==> src/rtl/chain_pkg.sv <==
// chain_pkg: shared state encoding and sizing for the shift-chain driver.
// The default chain length is defined here unless it was already supplied
// on the build command line; it also serves as the word width.
`ifndef DATA_LEN
`define DATA_LEN 8
`endif

package chain_pkg;

  typedef enum logic [1:0] {
    IDLE   = 2'd0,
    SHIFT  = 2'd1,
    UPDATE = 2'd2,
    DONE   = 2'd3
  } chain_state_t;

  localparam int CHAIN_CNT_W = $clog2(`DATA_LEN);

endpackage

==> src/rtl/chain_bit_counter.sv <==
// chain_bit_counter: counts shift cycles; term_o flags the last shift (DATA_LEN-1).
// Latency: term_o is combinational from the registered count.
// Backpressure: none; clear has priority over increment, and the count never wraps within a transfer.
// Ports: clk_i/reset_i (sync, active-high), clr_i, inc_i, term_o.
module chain_bit_counter
  import chain_pkg::*;
#(
  parameter int DATA_LEN = `DATA_LEN,
  parameter int CNT_W    = CHAIN_CNT_W
) (
  input  logic clk_i,
  input  logic reset_i,
  input  logic clr_i,
  input  logic inc_i,
  output logic term_o
);

  localparam logic [CNT_W-1:0] TERM = CNT_W'(DATA_LEN - 1);

  logic [CNT_W-1:0] cnt_q, cnt_d;

  always_comb begin
    cnt_d = cnt_q;
    if (clr_i) begin
      cnt_d = '0;
    end else if (inc_i) begin
      cnt_d = cnt_q + CNT_W'(1);
    end
  end

  always_ff @(posedge clk_i) begin
    if (reset_i) begin
      cnt_q <= '0;
    end else begin
      cnt_q <= cnt_d;
    end
  end

  assign term_o = (cnt_q == TERM);

endmodule

==> src/rtl/chain_driver.sv <==
// chain_driver: serialises a parallel word LSB-first into a register shift chain and captures the returning bits.
// Latency: handshake edge -> first shift 1 cycle, -> chain_update DATA_LEN+1 cycles, rd_valid one cycle after that.
// Backpressure: in_ready is high only in IDLE; in_valid in any other state is ignored.
// Ports: clk, reset (sync, active-high); in_data/in_valid/in_ready word input;
//        chain_data_out/chain_enable/chain_update/chain_data_in chain side;
//        rd_data/rd_valid readback; busy; rd_mismatch loopback check.
// Optional macro CHAIN_VERIFY_EN: compare each readback with the word written one transfer earlier.
module chain_driver
  import chain_pkg::*;
#(
  parameter int DATA_LEN = `DATA_LEN,
  parameter int CNT_W    = $clog2(DATA_LEN)
) (
  input  logic                clk,
  input  logic                reset,
  input  logic [DATA_LEN-1:0] in_data,
  input  logic                in_valid,
  output logic                in_ready,
  output logic                chain_data_out,
  output logic                chain_enable,
  output logic                chain_update,
  input  logic                chain_data_in,
  output logic [DATA_LEN-1:0] rd_data,
  output logic                rd_valid,
  output logic                busy,
  output logic                rd_mismatch
);

  chain_state_t        state_q, state_d;
  logic [DATA_LEN-1:0] shift_q, shift_d;
  logic [DATA_LEN-1:0] rb_q, rb_d;
  logic [DATA_LEN-1:0] rd_data_q, rd_data_d;
  logic                cnt_clr, cnt_inc, cnt_term;

  chain_bit_counter #(
    .DATA_LEN(DATA_LEN),
    .CNT_W   (CNT_W)
  ) u_cnt (
    .clk_i  (clk),
    .reset_i(reset),
    .clr_i  (cnt_clr),
    .inc_i  (cnt_inc),
    .term_o (cnt_term)
  );

  always_comb begin
    state_d   = state_q;
    shift_d   = shift_q;
    rb_d      = rb_q;
    rd_data_d = rd_data_q;
    cnt_clr   = 1'b0;
    cnt_inc   = 1'b0;
    case (state_q)
      IDLE: begin
        if (in_valid) begin
          shift_d = in_data;
          cnt_clr = 1'b1;
          state_d = SHIFT;
        end
      end
      SHIFT: begin
        // Outgoing bit leaves from bit 0; the returning bit enters at the top so
        // the first bit back ends up in bit 0 after DATA_LEN shifts.
        shift_d = {1'b0, shift_q[DATA_LEN-1:1]};
        rb_d    = {chain_data_in, rb_q[DATA_LEN-1:1]};
        cnt_inc = 1'b1;
        if (cnt_term) begin
          state_d = UPDATE;
        end
      end
      UPDATE: begin
        rd_data_d = rb_q;
        state_d   = DONE;
      end
      DONE: begin
        state_d = IDLE;
      end
      default: begin
        state_d = IDLE;
      end
    endcase
  end

  always_ff @(posedge clk) begin
    if (reset) begin
      state_q   <= IDLE;
      shift_q   <= '0;
      rb_q      <= '0;
      rd_data_q <= '0;
    end else begin
      state_q   <= state_d;
      shift_q   <= shift_d;
      rb_q      <= rb_d;
      rd_data_q <= rd_data_d;
    end
  end

  // All strobes decode directly from the state register, so enable and update
  // are mutually exclusive by construction.
  assign in_ready       = (state_q == IDLE);
  assign busy           = (state_q != IDLE);
  assign chain_enable   = (state_q == SHIFT);
  assign chain_data_out = (state_q == SHIFT) & shift_q[0];
  assign chain_update   = (state_q == UPDATE);
  assign rd_valid       = (state_q == DONE);
  assign rd_data        = rd_data_q;

`ifdef CHAIN_VERIFY_EN
  logic [DATA_LEN-1:0] word_q;
  logic [DATA_LEN-1:0] last_q;
  logic                have_prev_q;
  logic                mism_q;

  always_ff @(posedge clk) begin
    if (reset) begin
      word_q      <= '0;
      last_q      <= '0;
      have_prev_q <= 1'b0;
      mism_q      <= 1'b0;
    end else begin
      if ((state_q == IDLE) && in_valid) begin
        word_q <= in_data;
      end
      if (state_q == UPDATE) begin
        // The chain returns what was written one transfer ago; with no
        // earlier write since reset there is nothing to compare against.
        mism_q      <= have_prev_q && (rb_q != last_q);
        last_q      <= word_q;
        have_prev_q <= 1'b1;
      end
    end
  end

  assign rd_mismatch = mism_q;
`else
  assign rd_mismatch = 1'b0;
`endif

endmodule

==> config.mk <==
export PLATFORM = ihp-sg13g2
export DESIGN_NAME = chain_driver
export DESIGN_NICKNAME = d
export VERILOG_FILES = /design/src/rtl/chain_pkg.sv /design/src/rtl/chain_bit_counter.sv /design/src/rtl/chain_driver.sv
export SDC_FILE = /design/constraint.sdc
export NUM_CORES = 1
export LEC_CHECK = 0
export BUFFER_PORTS_ARGS = -buffer_cell sg13g2_buf_2
export CAP_MARGIN = 30
export CORE_MARGIN = 24
export CORE_UTILIZATION = 60
export CTS_CLUSTER_DIAMETER = 30
export DETAILED_ROUTE_END_ITERATION = 16
export GPL_TIMING_DRIVEN = 0
export PLACE_DENSITY = 0.86
export SYNTH_ARGS = -nofsm -noshare
export SYNTH_HDL_FRONTEND = slang
export SYNTH_SLANG_ARGS = --single-unit
==> constraint.sdc <==
create_clock -name clk -period 1.1 [get_ports clk]
set_input_delay 0.275 -clock clk [delete_from_list [all_inputs] [get_ports clk]]
set_output_delay 0.275 -clock clk [all_outputs]
set_load 0.005 [all_outputs]
==> results by group, run 1 <==
Timing
  • Hold_ws: around 0.21 ns
  • Slew Limit Headroom: 0.921
  • Unrepaired setup endpoints after global routing: yes
  • Endpoints failing hold: 0
  • Max Clk Rate: 847 MHz
  • Worst slew pin tran: 0.198 ns
  • Max-fanout violation count: 0
  • Max Slew Vio Count: 0
  • Setup violators final: 6
  • Worst Clk Skew: 0.0125 ns
  • Setup tns final: -0.315 ns
  • Fin crit share: 1.07
  • Tmin final: between 1 and 1.5 ns
  • Setup ws final: -0.0810 ns

Outcome
  • Violated checks: negative setup slack
  • Outcome: finished, violations left

Yosys
  • Seq/Total Area, Yosys: 0.525
  • Synth Register Bits: 29
  • Largest family of logic cells by synthesized area: simple AND/OR/NAND/NOR gates
  • Top_reg_cell synth: dfrbpq_1
  • Synth Instances: roughly 170
  • Post-synth top area share: 0.525
  • Post-synthesis mux area share: 0.00670
  • Warnings, synthesis: 1
  • Xor/xnor share of the synthesized area: 0
  • Yosys cell types: 27
  • Mean post-synth cell area: ~16 um2
  • Mapped Area: 2710 um2
  • Post-synthesis compound-gate area fraction: 0.127
  • Simple-gate share of the synthesized area: 0.240
  • Synth top area cells: dfrbpq_1, nand2_1, a21oi_1, a221oi_1, buf_8
  • Cell taking the most area after synthesis: dfrbpq_1

Route
  • Starting DRT DRC Count: approximately 280
  • WL final: between 6000 and 7000 um
  • Avg WL per Cell: approximately 27 um
  • DRT Metal2 WL: around 3400 um
  • Vias: roughly 1,600
  • Drt pass-1 iters: 4
  • Remaining routing DRC violations: 0
  • Routed length on Metal4: just under 800 um
  • Detail Route Antenna Nets: 0
  • DR WL Metal3: around 2800 um
  • Via density: around 6

Cells and area
  • Final core occ: 0.869
  • Total Nets Final: about 270
  • Layout cell share with drive strength beyond 1: 0.238
  • Area grow syn2layout: 37.7%
  • Fill cell count: between 100 and 150
  • # diodes: 0

Global route
  • Initial antenna violation count: 0
  • Vias in the first global route: between 1,000 and 1,500
  • Gr usage total: 0.0627
  • Largest net degree at the start of global routing: 9
  • First-pass GRT wire length: between 8000 and 9000 um
  • Overflow after GRT: 0

Clocking
  • CTS tree: built
  • Num CTS Buffers: 9
  • Root Driver: buf_2
  • H-tree level count: 3
  • Max Buffers Root-to-Sink: 2
  • Clk sinks: 29
  • Clock Latency Late Sink: between 0.2 and 0.25 ns
  • CTS clk-pin slew, worst paths: approximately 0.06 ns

Floorplanning
  • Total die area: approximately 13,000 um2
  • Core area: around 4300 um2
  • Die Wd: approximately 120 um
  • IO Pins: 27
  • Die height: 115 um
  • Tap Count: 0
  • Initial core utilization: 0.631
  • Rows: 17

Worst hold path
  • Min-delay worst type: input port to register

Worst setup path
  • Setup crit start kind: register
  • Delay-heaviest family, CP: buffers and inverters
  • Req. time, crit path: approximately 0.82 ns
  • Worst path slowest cell: dfrbpq_2
  • Crit-path max FO: 7
  • Buf/Inv on CP: 5
  • Crit end category: primary output
  • Worst EP arrival: 0.91 ns
  • Slowest stage delay, CP: between 0.2 and 0.25 ns
  • Critical path, cell by cell: nand2b_2, buf_8, buf_16, inv_16, buf_16, buf_8
  • Crit path kind: register to primary output

Power and ir drop
  • Clk pwr share: 0.201
  • LEAKAGE: roughly 67 nW
  • Flop pwr share: 0.682
  • Internal power: approximately 1.8 mW
  • Combinational Power Share: 0.117
  • VDD IR max: roughly 0.0047 V
  • Sw Ratio: 0.190
  • Pwr dens: just under 600 nW/um2
  • P_sw: approximately 0.41 mW

Job
  • Max cap viols: 0

Placement
  • Port bufs: 25
  • Routability cong.: between 0.4 and 0.5
  • Hpwl dp: ~3900 um
-- per-stage QoR --
stage	setup slack, ns	instances	area [um2]	total power [mW]
after floorplan	0.283	193	2910	1.61
after global placement	0.156	218	3140	1.65
after detailed placement	-0.305	230	3220	1.67
after CTS	-0.0889	247	3510	2.11
after global routing	-0.149	261	3730	2.23
final	-0.0810	261	3730	2.17
-- cells in the final DEF (no fill, tap or decap), types with 4 or more instances in the layout --
| cell type | netlist | final |
|---|---|---|
| a21oi_1 | 20 | 20 |
| a221oi_1 | 7 | 7 |
| and3_1 | 7 | 7 |
| buf_1 | 3 | 26 |
| buf_16 | 0 | 4 |
| buf_2 | 1 | 34 |
| buf_4 | 4 | 6 |
| buf_8 | 4 | 7 |
| dfrbpq_1 | 29 | 27 |
| inv_1 | 11 | 13 |
| nand2_1 | 41 | 41 |
| nand3b_1 | 7 | 7 |
| nor2_1 | 7 | 5 |
| o21ai_1 | 4 | 4 |
| tiehi | 1 | 29 |
-- registers in the layout, indices dropped and copies added, names as in the netlist --
name         cells
state_q          2
rb_q             8
u_cnt.cnt_q      3
rd_data          8
shift_q          8
-- timing repair --
action / 4_1_cts / 5_1_grt
setup endpoints to repair: 18 / 17
resized for setup: 23 / 18
setup buffers: 7 / 15
hold endpoints to repair: 0 / 0
pin swaps: 1 / 3
hold buffers: 0 / 0
-- path summary, 6_finish.rpt --
check                           cells past startpoint      endpoint        from  slack, ns
worst max register to register                      7    shift_q[4]  state_q[1]      -0.06
worst min register to register                      2    rd_data[2]  rd_data[2]       0.30
worst min-delay path                                3    shift_q[3]  in_data[3]       0.21
worst max-delay path                                6  chain_enable  state_q[1]      -0.08
-- area by class of cell --
type / count / area (um2) / share of cell area
buffer: 10 / 167 / 0.0448
multi-input combinational: 109 / 1020 / 0.275
sequential: 29 / 1420 / 0.382
clock buffer: 9 / 81.6 / 0.0219
clock inverter: 3 / 16.3 / 0.00438
timing repair buffer: 58 / 682 / 0.183
tie: 30 / 218 / 0.0584
inverter: 13 / 114 / 0.0307
-- cell families (layout without fill, tap and decap cells) --
family / count (synthesis) / in the layout
DFF: 29 / 29
buffers and inverters: 25 / 93
AOI/OAI and AO/OA: 33 / 33
other: 2 / 30
and+or+nand+nor: 75 / 75
muxes: 1 / 1
-- per-layer routing --
metal   global-route usage  part of all wire  vias up
Metal5                   0                 0        -
Metal4             0.00259              0.11        0
Metal3              0.0912              0.40      135
Metal2               0.167              0.48      737
Metal1                   -                 -      727
-- power by group through the flow --
stage	combinational (mW)	clock, mW	sequential, mW
after floorplan	0.117	0	1.49
after CTS	0.210	0.425	1.48
after global routing	0.272	0.483	1.48
final	0.252	0.436	1.48
after global placement	0.157	0	1.50
after detailed placement	0.171	0	1.50
-- Yosys cell counts (2+ instances only) --
library cell   n
nand2_1       41
dfrbpq_1      29
a21oi_1       20
inv_1         11
a221oi_1       7
and3_1         7
nand3b_1       7
nor2_1         7
buf_4          4
buf_8          4
o21ai_1        4
buf_1          3
nand2b_1       3
and2_1         2
nand2_2        2
nand3_1        2
nor3_1         2
-- worst min-delay path: stages --
cell,delay [ns]
buf_2,0.06
nand2_1,0.03
a221oi_1,0.05
(Power assumes the default switching activity.)
==> run 2, diff against run 1 <==
- CELL_PAD_IN_SITES_DETAIL_PLACEMENT: not set -> 1
- CELL_PAD_IN_SITES_GLOBAL_PLACEMENT: not set -> 1
- CORE_ASPECT_RATIO: not set -> 1.25
- CORE_UTILIZATION: 60 -> 48
- PLACE_DENSITY: 0.86 -> not set
- PLACE_DENSITY_LB_ADDON: not set -> 0.1
==> results by group, run 2 (synthesis gave the netlist of run 1 again) <==
Timing
  • Unrepaired setup endpoints after global routing: yes
  • Max Slew Vio Count: 0 (unchanged)
  • Fin crit share: 1.06 (-0.0153)
  • Setup violators final: 3 (-3)
  • Worst slew pin tran: 0.194 ns (-0.00478 ns)
  • Setup ws final: -0.0641 ns (+0.0169 ns)
  • Max Clk Rate: 859 MHz (+1.4%)
  • Max-fanout violation count: 0 (unchanged)
  • Tmin final: 1.16 ns (-0.0169 ns)
  • Worst Clk Skew: 0.00874 ns (-0.00375 ns)
  • Slew Limit Headroom: 0.923 (+0.00191)
  • Endpoints failing hold: 0 (unchanged)

Worst setup path
  • Worst EP arrival: 0.89 ns (-0.02 ns)
  • Crit end category: primary output
  • Worst path slowest cell: dfrbpq_2
  • Crit path kind: register to primary output
  • Buf/Inv on CP: 3 (-2)
  • Critical path, cell by cell: nand2b_2, buf_16, buf_16, nor2_2, buf_2
  • FF-to-FF setup slack: 0.05 ns (+0.11 ns)
  • Slowest stage delay, CP: 0.20 ns (about the same)
  • Setup crit start kind: register
  • Req. time, crit path: 0.82 ns (about the same)
  • Crit-path most repeated cell: buf_16
  • Crit-path max FO: 3 (-4)
  • Delay-heaviest family, CP: buffers and inverters

Route
  • Drt pass-1 iters: 4 (unchanged)
  • Avg WL per Cell: 29.6 um (+10%)
  • Detail Route Antenna Nets: 0 (unchanged)
  • Remaining routing DRC violations: 0 (unchanged)
  • Vias: 1,490 (-6.8%)
  • Via density: 5.89 (-3.9%)
  • Starting DRT DRC Count: 132 (-52%)
  • WL final: 7480 um (+7.1%)

Placement
  • Port bufs: 25 (unchanged)
  • Hpwl dp: 4760 um (+22%)
  • Routability cong.: 0.477 (-1.0%)

Cells and area
  • Fill cell count: 363 (+170%)
  • Most frequent cells in the layout: nand2_1, tiehi, buf_2, dfrbpq_1, a21oi_1
  • Most common cell after layout, fill and taps aside: nand2_1
  • # diodes: 0 (unchanged)
  • Layout cell share with drive strength beyond 1: 0.273 (+0.0352)
  • Final core occ: 0.705 (-0.164)
  • Multi-input logic area: 1040 um2 (+1.2%)
  • Total Nets Final: 264 (-2.9%)
  • Reg area: 1420 um2 (unchanged)
  • Area grow syn2layout: 38.0%

Clocking
  • Clock Latency Late Sink: 0.22 ns (-0.02 ns)
  • Root Driver: buf_4
  • CTS tree: built
  • CTS clk-pin slew, worst paths: 0.04 ns (-0.02 ns)
  • H-tree level count: 3 (unchanged)
  • Clk sinks: 29 (unchanged)
  • Max Buffers Root-to-Sink: 2 (unchanged)
  • Num CTS Buffers: 9 (unchanged)

Global route
  • Overflow after GRT: 0 (unchanged)
  • First-pass GRT wire length: 11,100 um (+27%)
  • Initial antenna violation count: 0 (unchanged)
  • Vias in the first global route: 1,519 (+12%)
  • Gr usage total: 0.0695 (+0.00683)
  • Largest net degree at the start of global routing: 9 (unchanged)

Floorplanning
  • Total die area: 15,200 um2 (+15%)
  • Tap Count: 0 (unchanged)
  • Rows: 21 (+4)
  • Core area: 5300 um2 (+24%)
  • IO Pins: 27 (unchanged)
  • Die Wd: 115 um (unchanged)
  • Die height: 132 um (+15%)
  • Initial core utilization: 0.511 (-0.120)

Job
  • Max cap viols: 0 (unchanged)

Outcome
  • Violated checks: negative setup slack
  • Outcome: finished, violations left

Worst hold path
  • Min-delay worst type: input port to register

Power and ir drop
  • VDD IR max: 0.00311 V (-34%)
  • Overall Power: 2.31 mW (+6.6%)
  • Pwr dens: 618 nW/um2 (+6.3%)
  • LEAKAGE: 89.2 nW (+34%)
run 2: final cells by class:
type | instances | share of cell area
plain buffers | 10 | 0.0471
clock buffers | 9 | 0.0350
clock inverters | 3 | 0.00437
inverters | 13 | 0.0301
multi-input cells | 109 | 0.277
flip-flops and latches | 29 | 0.381
tie cells | 30 | 0.0583
repair buffers | 50 | 0.167
run 2: metrics by stage:
stage	hold WS (ns)	area, um2	std cells	setup WS [ns]	TNS, ns
floorplan	0.273	2910	193	0.283	0
global placement	0.283	3140	218	0.150	0
detailed placement	0.290	3220	230	-0.313	-3.02
CTS	0.229	3600	249	-0.123	-0.444
global route	0.215	3740	253	-0.116	-0.384
finish	0.232	3740	253	-0.0641	-0.133
run 2: timing repair:
action                     4_1_cts  5_1_grt
setup endpoints to repair       21       33
setup buffers                    7        8
pin swaps                        0        4
gates cloned                     0        0
gates resized for setup         22       28
hold buffers                     0        0
run 2: worst paths after layout:
path	from	end	cells after the start
max	state_q[1]	chain_data_out	5
min	chain_data_in	rb_q[7]	3
max reg2reg	state_q[0]	shift_q[3]	6
min reg2reg	rd_data[5]	rd_data[5]	2
run 2: power breakdown:
| group | total [mW] | internal (mW) | switching [mW] |
|---|---|---|---|
| combinational | 0.231 | 0.110 | 0.121 |
| clock | 0.593 | 0.307 | 0.286 |
| sequential | 1.48 | 1.47 | 0.0171 |
| total | 2.31 | 1.88 | 0.424 |
run 2: tightest hold or removal path, stage by stage:
cell,delay [ns]
buf_2,0.06
nand2_1,0.03
a21oi_1,0.05
run 2: per-layer routing:
layer	GRT usage	wire, um
Metal2	0.195	4520
Metal3	0.0874	2600
Metal4	0.00703	362
Metal5	0	0
==> run 3, diff against run 2 <==
- CORE_ASPECT_RATIO: 1.25 -> not set
==> results by group, run 3 (synthesis gave the netlist of run 1 again) <==
Outcome
  • Outcome: finished, violations left
  • Violated checks: negative setup slack

Cells and area
  • Area grow syn2layout: 39.2%
  • Layout cell share with drive strength beyond 1: 0.249 (-0.0237)
  • Total Nets Final: 268 (+1.5%)
  • Most common cell after layout, fill and taps aside: nand2_1
  • Most frequent cells in the layout: nand2_1, tiehi, dfrbpq_1, buf_2, buf_1
  • # diodes: 0 (unchanged)

Worst setup path
  • Worst path slowest cell: dfrbpq_2
  • Slowest stage delay, CP: 0.20 ns (about the same)
  • Setup crit start: state_q[0]
  • RR Startpoint: state_q[0]
  • Setup crit start kind: register
  • Crit path kind: register to primary output
  • Crit end category: primary output
  • Req. time, crit path: 0.82 ns (about the same)
  • Buf/Inv on CP: 5 (+2)
  • Worst EP arrival: 0.90 ns (about the same)
  • Crit-path max FO: 4 (+1)
  • Delay-heaviest family, CP: buffers and inverters
  • Crit-path most repeated cell: buf_8
  • Critical path, cell by cell: buf_1, nand2b_1, buf_8, buf_16, inv_8, buf_8

Power and ir drop
  • Internal power: 1.89 mW (+0.46%)
  • Combinational Power Share: 0.106 (+0.006)
  • P_sw: 0.440 mW (+3.7%)
  • Pwr dens: 619 nW/um2 (+0.17%)
  • Flop pwr share: 0.636 (-0.007)
  • Clk pwr share: 0.258 (about the same)
  • Sw Ratio: 0.188 (+0.00477)
  • LEAKAGE: 97.5 nW (+9.3%)
  • VDD IR max: 0.00495 V (+59%)

Placement
  • Place WS: -0.309 ns (+0.00459 ns)
  • Routability cong.: 0.493 (+3.4%)
  • Hpwl dp: 4330 um (-9.2%)
  • Port bufs: 25 (unchanged)

Route
  • Avg WL per Cell: 29.3 um (-1.1%)
  • WL final: 7520 um (+0.47%)
  • DRT Metal2 WL: 4180 um (-7.6%)
  • Detail Route Antenna Nets: 0 (unchanged)
  • Routed length on Metal4: 189 um (-48%)
  • Vias: 1,457 (-2.2%)
  • Drt pass-1 iters: 4 (unchanged)
  • Via density: 5.67 (-3.7%)
  • Remaining routing DRC violations: 0 (unchanged)
  • DR WL Metal3: 3150 um (+21%)
  • Starting DRT DRC Count: 62 (-53%)

Clocking
  • Clock Latency Late Sink: 0.23 ns (about the same)
  • Root Driver: buf_4
  • CTS clk-pin slew, worst paths: 0.04 ns (about the same)
  • Max Buffers Root-to-Sink: 2 (unchanged)
  • H-tree level count: 3 (unchanged)
  • Clk sinks: 29 (unchanged)
  • Post-CTS Hold Buffers: 0 (unchanged)
  • Num CTS Buffers: 9 (unchanged)
  • CTS tree: built

Timing
  • Worst Clk Skew: 0.00934 ns (+0.000594 ns)
  • Max-fanout violation count: 0 (unchanged)
  • Setup ws final: -0.0791 ns (-0.0151 ns)
  • Unrepaired setup endpoints after global routing: yes
  • Setup violators final: 16 (+13)
  • Fin crit share: 1.07 (+0.0137)
  • Endpoints failing hold: 0 (unchanged)
  • Tmin final: 1.18 ns (+0.0151 ns)
  • Worst slew pin tran: 0.210 ns (+0.0166 ns)
  • Max Slew Vio Count: 0 (unchanged)
  • Hold_ws: 0.217 ns (-0.0154 ns)
  • Slew Limit Headroom: 0.916 (-0.00662)
  • Max Clk Rate: 848 MHz (-1.3%)

Floorplanning
  • Tap Count: 0 (unchanged)
  • Rows: 19 (-9.5%)
  • Initial core utilization: 0.503 (-0.00776)
  • Core area: 5380 um2 (+1.5%)
  • Die Wd: 123 um (+6.9%)
  • Die height: 123 um (-6.7%)
  • IO Pins: 27 (unchanged)
  • Total die area: 15,200 um2 (-0.29%)

Worst hold path
  • Min-delay worst type: input port to register
  • HP Start: chain_data_in

Job
  • Max cap viols: 0 (unchanged)

Global route
  • Overflow after GRT: 0 (unchanged)
  • Vias in the first global route: 1,381 (-9.1%)
  • First-pass GRT wire length: 9300 um (-16%)
  • Largest net degree at the start of global routing: 9 (unchanged)
  • Gr usage total: 0.0561 (-0.0134)
  • Initial antenna violation count: 0 (unchanged)
run 3: path summary, 6_finish.rpt:
| kind | end | slack [ns] | cells past startpoint |
|---|---|---|---|
| hold / removal | rb_q[7] | 0.22 | 3 |
| hold reg to reg | rd_data[3] | 0.30 | 2 |
| setup / recovery | chain_update | -0.08 | 6 |
| setup reg to reg | shift_q[1] | -0.04 | 7 |
run 3: area by class of cell:
class / instances / area, um2
buffer: 10 / 176
clock inverter: 3 / 16.3
multi-input combinational: 109 / 1030
tie: 30 / 218
timing repair buffer: 54 / 668
sequential: 29 / 1420
inverter: 13 / 109
clock buffer: 9 / 131
fill: 354 / 1610
run 3: metal layers:
layer | part of all wire | vias to the layer above | GRT usage
Metal5 | 0 | - | 0
Metal3 | 0.42 | 27 | 0.0873
Metal2 | 0.56 | 709 | 0.144
Metal4 | 0.025 | 0 | 0
Metal1 | - | 721 | -
run 3: worst reg2reg max path: stages, from the launching register on:
cell,delay (ns)
dfrbpq_2,0.20
buf_1,0.08
buf_2,0.10
or2_2,0.10
buf_8,0.07
buf_4,0.10
nand2_2,0.13
a221oi_1,0.19
run 3: what timing repair did:
action | CTS | global route
setup endpoints to repair | 20 | 18
gates resized for setup | 25 | 22
setup buffers | 7 | 12
pin swaps | 5 | 8
run 3: power groups by stage:
stage	Combinational [mW]	Sequential, mW	Clock [mW]
3_3_place_gp	0.159	1.50	0
5_1_grt	0.265	1.48	0.667
4_1_cts	0.211	1.48	0.592
6_report	0.247	1.48	0.603
2_1_floorplan	0.117	1.49	0
3_5_place_dp	0.174	1.50	0
run 3: metrics by stage:
step / utilization / setup TNS (ns) / area (um2) / instances / total power, mW
2_1_floorplan: - / 0 / 2910 / 193 / 1.61
3_3_place_gp: 0.583 / 0 / 3140 / 218 / 1.65
3_5_place_dp: 0.600 / -2.35 / 3220 / 230 / 1.67
6_report: 0.701 / -0.425 / 3770 / 257 / 2.33
4_1_cts: 0.660 / -0.242 / 3550 / 247 / 2.28
5_1_grt: 0.701 / -1.52 / 3770 / 257 / 2.42
